<file path="config.mk">
export PLATFORM = asap7
export DESIGN_NAME = y86_regfile_flat
export DESIGN_NICKNAME = d
export VERILOG_FILES = /design/src/rtl/y86_regfile_if.sv /design/src/rtl/y86_regfile.sv /design/src/flat_wrapper.sv
export SDC_FILE = /design/constraint.sdc
export NUM_CORES = 2
export LEC_CHECK = 0
export BUFFER_PORTS_ARGS = -buffer_cell BUFx4_ASAP7_75t_R
export CORE_UTILIZATION = 45
export CORNER = BC
export CTS_CLUSTER_DIAMETER = 25
export DETAILED_ROUTE_END_ITERATION = 8
export PLACE_DENSITY = 0.66
export SLEW_MARGIN = 5
export SYNTH_ARGS = -nofsm -noshare
export SYNTH_HDL_FRONTEND = slang
export SYNTH_SLANG_ARGS = --single-unit
</file>
<file path="constraint.sdc">
# times in ps, capacitances in fF
create_clock -name clk -period 200 [get_ports clk]
set_input_delay 30 -clock clk [delete_from_list [all_inputs] [get_ports clk]]
set_output_delay 30 -clock clk [all_outputs]
set_load 0.5 [all_outputs]
</file>
<file path="src/rtl/y86_regfile_if.sv">
// Writeback/decode-side bus of the Y86-64 register file: commit results in,
// read ports and status out.
interface y86_regfile_if #(
  parameter int DATA_W = 64,
  parameter int CNT_W  = 32
);
  logic              instr_valid;
  logic              halt;
  logic [3:0]        dstE;
  logic [DATA_W-1:0] valE;
  logic [3:0]        dstM;
  logic [DATA_W-1:0] valM;
  logic [3:0]        srcA;
  logic [3:0]        srcB;
  logic [DATA_W-1:0] valA;
  logic [DATA_W-1:0] valB;
  logic [3:0]        dbg_sel;
  logic [DATA_W-1:0] dbg_val;
  logic [CNT_W-1:0]  retired;
  logic              halted;

  modport master (
    output instr_valid, halt, dstE, valE, dstM, valM, srcA, srcB, dbg_sel,
    input  valA, valB, dbg_val, retired, halted
  );

  modport slave (
    input  instr_valid, halt, dstE, valE, dstM, valM, srcA, srcB, dbg_sel,
    output valA, valB, dbg_val, retired, halted
  );
endinterface

</file>
<file path="src/rtl/y86_regfile.sv">
// Y86-64 architectural register file: 15 registers, two decode read ports,
// a debug port, a retired-instruction counter and a sticky halt state.
module y86_regfile #(
  parameter int              DATA_W   = 64,
  parameter logic [DATA_W-1:0] RSP_INIT = '0,
  parameter int              CNT_W    = 32
) (
  input  logic        clk,
  input  logic        rst_n,
  y86_regfile_if.slave rf
);

  localparam logic [3:0] RNONE = 4'hF;

  typedef enum logic {RUN, HALTED} state_t;

  state_t            state;
  logic              halted_q;
  logic [CNT_W-1:0]  retired_q;
  logic [DATA_W-1:0] regs [15];
  logic              commit;

  // The halting instruction itself never commits, so halt gates commit directly.
  assign commit = rf.instr_valid & (state == RUN) & ~rf.halt;

  always_ff @(posedge clk or negedge rst_n) begin
    if (!rst_n) begin
      state    <= RUN;
      halted_q <= 1'b0;
    end else begin
      case (state)
        RUN: begin
          if (rf.instr_valid && rf.halt) begin
            state    <= HALTED;
            halted_q <= 1'b1;
          end
        end
        HALTED: begin
          state    <= HALTED;
          halted_q <= 1'b1;
        end
        default: begin
          state    <= RUN;
          halted_q <= 1'b0;
        end
      endcase
    end
  end

  // valM is checked first so it wins a dstE/dstM collision (popq %rsp).
  always_ff @(posedge clk or negedge rst_n) begin
    if (!rst_n) begin
      for (int i = 0; i < 15; i++) begin
        regs[i] <= (i == 4) ? RSP_INIT : '0;
      end
      retired_q <= '0;
    end else if (commit) begin
      for (int i = 0; i < 15; i++) begin
        if (rf.dstM == 4'(i)) begin
          regs[i] <= rf.valM;
        end else if (rf.dstE == 4'(i)) begin
          regs[i] <= rf.valE;
        end
      end
      retired_q <= retired_q + CNT_W'(1);
    end
  end

  assign rf.valA    = (rf.srcA    == RNONE) ? '0 : regs[rf.srcA];
  assign rf.valB    = (rf.srcB    == RNONE) ? '0 : regs[rf.srcB];
  assign rf.dbg_val = (rf.dbg_sel == RNONE) ? '0 : regs[rf.dbg_sel];
  assign rf.retired = retired_q;
  assign rf.halted  = halted_q;

endmodule

</file>
<file path="src/flat_wrapper.sv">
// flat-port wrapper written by rule: the top's interface ports become plain ports
module y86_regfile_flat 
#(
  parameter int              DATA_W   = 64,
  parameter logic [DATA_W-1:0] RSP_INIT = '0,
  parameter int              CNT_W    = 32
)
  (clk, rst_n, rf_instr_valid, rf_halt, rf_dstE, rf_valE, rf_dstM, rf_valM, rf_srcA, rf_srcB, rf_dbg_sel, rf_valA, rf_valB, rf_dbg_val, rf_retired, rf_halted);
  y86_regfile_if #(.DATA_W(DATA_W), .CNT_W(CNT_W)) rf_i ();
  input  logic clk;
  input  logic rst_n;
  input wire logic [$bits(rf_i.instr_valid)-1:0] rf_instr_valid;
  input wire logic [$bits(rf_i.halt)-1:0] rf_halt;
  input wire logic [$bits(rf_i.dstE)-1:0] rf_dstE;
  input wire logic [$bits(rf_i.valE)-1:0] rf_valE;
  input wire logic [$bits(rf_i.dstM)-1:0] rf_dstM;
  input wire logic [$bits(rf_i.valM)-1:0] rf_valM;
  input wire logic [$bits(rf_i.srcA)-1:0] rf_srcA;
  input wire logic [$bits(rf_i.srcB)-1:0] rf_srcB;
  input wire logic [$bits(rf_i.dbg_sel)-1:0] rf_dbg_sel;
  output wire logic [$bits(rf_i.valA)-1:0] rf_valA;
  output wire logic [$bits(rf_i.valB)-1:0] rf_valB;
  output wire logic [$bits(rf_i.dbg_val)-1:0] rf_dbg_val;
  output wire logic [$bits(rf_i.retired)-1:0] rf_retired;
  output wire logic [$bits(rf_i.halted)-1:0] rf_halted;
  assign rf_i.instr_valid = rf_instr_valid;
  assign rf_i.halt = rf_halt;
  assign rf_i.dstE = rf_dstE;
  assign rf_i.valE = rf_valE;
  assign rf_i.dstM = rf_dstM;
  assign rf_i.valM = rf_valM;
  assign rf_i.srcA = rf_srcA;
  assign rf_i.srcB = rf_srcB;
  assign rf_i.dbg_sel = rf_dbg_sel;
  assign rf_valA = rf_i.valA;
  assign rf_valB = rf_i.valB;
  assign rf_dbg_val = rf_i.dbg_val;
  assign rf_retired = rf_i.retired;
  assign rf_halted = rf_i.halted;
  y86_regfile #(.DATA_W(DATA_W), .RSP_INIT(RSP_INIT), .CNT_W(CNT_W)) u_core (.clk(clk), .rst_n(rst_n), .rf(rf_i));
endmodule
</file>
======== After elaboration in Yosys (flattened, before gate mapping) ========
Cells that the tools add are included.
cells by class
  add/sub/neg operators ................... 1
  $lt $le $gt $ge ......................... 3
  eq/ne operators ......................... 32
  multiplexer cells ....................... 46
  bitwise logic cells ..................... 7
  reduce and logical (&&, ||, !) cells .... 33
operators with widths
  cell                     number
  $mux W64                 39
  $bmux W64 S4             3
  $eq A4 B4 Y1 const B     17
  $add A32 B1 Y32 const B  1
  $eq A4 B3 Y1 const B     8
  $reduce_and A2 Y1        15
  $reduce_bool A2 Y1       15
  $eq A4 B2 Y1 const B     4
  $ge A5 B5 Y1 const B     3
  $not A4 Y5               3
  $eq A4 B1 Y1 const B     2
  $logic_not A4 Y1         2
  $pmux W1 S2              2
  $and A1 B1 Y1            2
  $mux W1                  2
  $ne A2 B2 Y1 const B     1
  $not A1 Y1               2
  $logic_and A1 B1 Y1      1
word-level totals
  bits in registers ....................... 994
  bits of input ports ..................... 152
  output and inout bits ................... 225
  logic and storage cells ................. 140

======== Depth between registers and ports, before layout ========
  depth after elaboration ................. 5
  depth in mapped cells ................... 8
  gate-level depth less buffers ........... 5

======== Least setup slack after synthesis ========
Ideal clock, no wire load.
  path type ............................... register to register
  start point ............................. register u_core.retired_q[1], in the netlist u_core.rf.retired[1]
  end point ............................... register u_core.retired_q[31], in the netlist u_core.rf.retired[31]
  library setup time ...................... 14.7 ps
  arrival ................................. 208.1 ps
  required time ........................... 185.3 ps
  path slack .............................. -22.8 ps
  stages on the path, launching flop included .. 7
  path buffers ............................ 1
  clock period less this slack ............ 222.8 ps
  cell sequence ........................... DFFASRHQNx1 > OR2x2 > OR5x1 > BUFx3 > OR4x1 > OR5x1 > XNOR2x2
on the way
  longest elaborated chain between the ends .. 1
ends and longest elaborated chain
  element                   RTL line           RTL
  start: declaration        y86_regfile.sv:19  logic [CNT_W-1:0] retired_q;
  start signal: assignment  y86_regfile.sv:65  retired_q <= retired_q + CNT_W'(1);
  $add A32 B1 Y32           y86_regfile.sv:65
Every way passes these cells.
A chain may end at the register's enable or synchronous reset.

======== Worst setup path in the final report ========
  start point ............................. register u_core.regs[467] (netlist name)
  end point ............................... output port rf_dbg_val[19]
on the way
  longest elaborated chain between the ends .. 4
ends and longest elaborated chain
  element                                      RTL line            RTL
  start: declaration                           y86_regfile.sv:20   logic [DATA_W-1:0] regs [15];
  start signal: indexed assignment             y86_regfile.sv:54   regs[i] <= (i == 4) ? RSP_INIT : '0;
  start signal: indexed assignment             y86_regfile.sv:60   regs[i] <= rf.valM;
  start signal: indexed assignment             y86_regfile.sv:62   regs[i] <= rf.valE;
  $bmux W64 S4                                 y86_regfile.sv:71   assign rf.dbg_val = (rf.dbg_sel == RNONE) ? '0 : regs[rf.dbg_sel];
  $mux W64 (not written as such) (2 in a row)  y86_regfile.sv:71
  $mux W64                                     y86_regfile.sv:71
  end: declaration                             flat_wrapper.sv:23  output wire logic [$bits(rf_i.dbg_val)-1:0] rf_dbg_val;
Every way passes these cells. The select of a mux whose other input is x is not followed.

==> qor.yml <==
status:
  status: "complete, but fails checks"
  violations: "negative setup slack"
sta:
  slew_headroom_pct: 32.8
  final-max-slew-violation-count: 0
  final.setup.worst_slack_ps: -92.7
  tightestPinTransition_ps: 215
  grt_setup_unrepaired: "yes"
  fin_setup_tns_ps: -39324
  finalHoldViolations: 0
  period_needed_ps: 293
  finalSetupViolations: 1192
  finalClockSkew_ps: 14.4
  fmax_ghz: 3.42
  period_share_pct: 146
floorplanning:
  coreArea_mm2: 0.00267
  initial_core_util_pct: 45.3
  dieWidth_um: 53.9
  rows: 191
  io_pins: 377
  die_area_mm2: 0.00291
  fp.dieH_um: 53.9
route:
  wl_per_cell_um: 3.86
  vias: 118135
  drc_errors: 0
  antenna_left: 0
  wirelength_mm: 49.6
  drt_iter0_markers: 4120
  routed_via_density: 9.19
  drt_pass1_iterations: 6
global_routing:
  gr-total-overflow: 0
  grt_use_total_pct: 19.4
  grt_pass1_vias: 96999
  grt_pass1_wl_mm: 66.9
  grt_max_degree: 74
yosys:
  synth_top_area_share_pct: 31.1
  synthCells: 10043
  yosys.area.top_type: "DFFASRHQNx1"
  synth.area.top_cells: "DFFASRHQNx1, NAND2x1, OA211x2"
  yosysUniqueCellTypes: 28
  yosys_warnings: 1
  ys_ff_latch: 994
  ys_seq_area_share_pct: 31.1
  syn_area_per_cell_um2: 0.121
  syn_area_mm2: 0.00121
pwr:
  ir_drop_uv: 11200
  total_power_mw: 22.2
  p_leak_nw: 1070
  powerDensity_mw_per_mm2: 15000
placed_design:
  port_buffers: 376
  placed_cell_area_mm2: 0.00137
  dp_cells: 12129
  hpwl_mm: 35.2
  gp_congestion: 0.655
cts:
  htree_levels: 2
  cts_sinks: 994
  cts_tree: "built"
  clock_path_buffers: 3
  clkTransAtPathRegs_ps: 21
  cts_buffers: 57
  clockRootBuffer: "BUFx16f"
  clock_latency_ps: 87
setup_path:
  path_max_fanout: 4
  crit_path_frequent_cell: "OA211x2"
  cp_cell_sequence: "NAND2x1 > OA211x2 > OA33x2 > OA211x2 > BUFx6f"
  worst-endpoint-arrival_ps: 263
  end_kind: "primary output"
  reg2reg_depth: 8
  setup.worst_path.start_class: "register"
  worst_path_largest_cell_delay_ps: 57
  worstPathRequired_ps: 170
  slowest_stage: "DFFASRHQNx1"
  worst-setup-path-type: "reg2out"
final_layout:
  final_layout_size_suffix_gt1_share_pct: 48.9
  postLayoutCoreUtil_pct: 55.2
  fin_area_mm2: 0.00148
  area_growth_pct: 21.7
  nets: 12378
  fin_cells: 12850
  antenna_cells: 0
worst_hold_path:
  whs_path_depth: 5
  hp-class: "in2reg"
run:
  max_cap_viol_count: 0
## cells by family (layout without fill, tap and decap cells)
logic type | after synthesis | after routing | synth area share [%]
XOR/XNOR | 29 | 29 | 0.389
AND/OR/NAND/NOR | 3328 | 3329 | 24.1
buffers and inverters | 1765 | 3003 | 9.15
flip-flops | 994 | 994 | 31.1
other | 1 | 994 | 0.00361
AO/OA/AOI/OAI | 3926 | 3926 | 35.3
## cell type report
type	instances	area (um^2)
Inverter	655	29.0
Multi-Input combinational cell	7284	731
Clock buffer	67	26.3
Clock inverter	41	6.39
Sequential cell	994	377
Timing Repair Buffer	2240	245
Tie cell	994	43.5
Fill cell	13755	1200
Tap cell	575	16.8
## cell usage in the layout, fill, tap and decap left out, types with 7 or more instances in the layout
master	count
NAND2x1	1981
INVx1	640
OA21x2	768
OR4x1	20
INVx3	11
BUFx24	53
AND4x2	8
BUFx12	7
AOI21x1	195
BUFx2	372
BUFx12f	42
BUFx6f	740
OR2x2	8
BUFx3	872
INVx4	8
AO21x2	15
NAND2x2	96
INVx2	9
AND2x2	963
DFFASRHQNx1	994
OA33x2	192
TIEHIx1	994
OR3x1	213
OA211x2	1536
BUFx4	196
XNOR2x2	25
OAI22x1	192
OR4x2	9
AO21x1	1025
INVx5	17
OR5x1	8
BUFx4f	11
## metal layers
layer	vias to the layer above	routed length, um	GRT usage (%)
M5	65	2830	6.62
M2	63868	14000	42.7
M6	10	74	0.138
M4	1754	9850	8.11
M1	38332	-	-
M7	-	39	0.127
M3	14106	22800	37.9
## sequential cells by signal, summed over array words and instances (netlist names)
signal / flops
u_core.rf.halted: 1
u_core.regs: 960
u_core.state: 1
u_core.rf.retired: 32
## power by group
group,internal (mW),total (mW),switching (mW)
clock,4.16,7.40,3.25
sequential,7.14,7.72,0.582
combinational,3.75,7.03,3.28
total,15.0,22.2,7.11
## worst paths after layout
kind	from	endpoint	slack (ps)
worst min-delay path	rf_valE[36]	u_core.regs[740]$_DFFE_PN0P_	11
worst max-delay path	u_core.regs[467]$_DFFE_PN0P_	rf_dbg_val[19]	-93
worst min register to register	u_core.regs[899]$_DFFE_PN0P_	u_core.regs[899]$_DFFE_PN0P_	40
max in group asynchronous	rst_n	u_core.regs[233]$_DFFE_PN0P_	67
min in group asynchronous	rst_n	u_core.regs[327]$_DFFE_PN0P_	17
worst max register to register	u_core.state$_DFF_PN0_	u_core.regs[280]$_DFFE_PN0P_	-42
## worst max-delay path: cells and delay by family, from the launching register on
family	cells	cell delay (ps)
AOI/OAI and AO/OA	3	91
buffers and inverters	1	16
DFF	1	57
and+or+nand+nor	1	8
## synthesized netlist by cell type
| cell type | n |
|---|---|
| AOI21x1 | 195 |
| TIEHIx1 | 1 |
| AND3x1 | 6 |
| XNOR2x2 | 25 |
| OR2x2 | 8 |
| OA33x2 | 192 |
| DFFASRHQNx1 | 994 |
| OA21x2 | 768 |
| XNOR2x1 | 4 |
| OR5x1 | 8 |
| OR3x4 | 2 |
| OR4x1 | 28 |
| INVx1 | 654 |
| AND2x2 | 963 |
| AO21x1 | 1040 |
| BUFx6f | 1 |
| BUFx4f | 8 |
| OAI22x1 | 192 |
| OAI21x1 | 3 |
| AND4x1 | 8 |
| NAND2x1 | 2077 |
| NOR2x1 | 8 |
| BUFx2 | 1039 |
| OR3x1 | 219 |
| BUFx3 | 62 |
| OA211x2 | 1536 |
| INVx2 | 1 |
| NOR3x1 | 1 |
## what timing repair did
action                                  in CTS  in global routing
resized for setup                          480                105
setup buffers                              136                 78
hold endpoints to repair                  1689                  0
cloned                                      21                 13
hold buffers                               370                  0
pin swaps                                  592                268
endpoints found under the setup margin    1168               1205
## per-stage QoR
step / hold slack (ps) / setup WS, ps
2_1_floorplan: 13.1 / -21.9
3_3_place_gp: 39.2 / -64.0
3_5_place_dp: 39.4 / -64.7
4_1_cts: 0.0188 / -108
5_1_grt: 6.63 / -99.4
6_report: 10.9 / -92.7
Note: power is estimated with default switching activity, not from simulation.
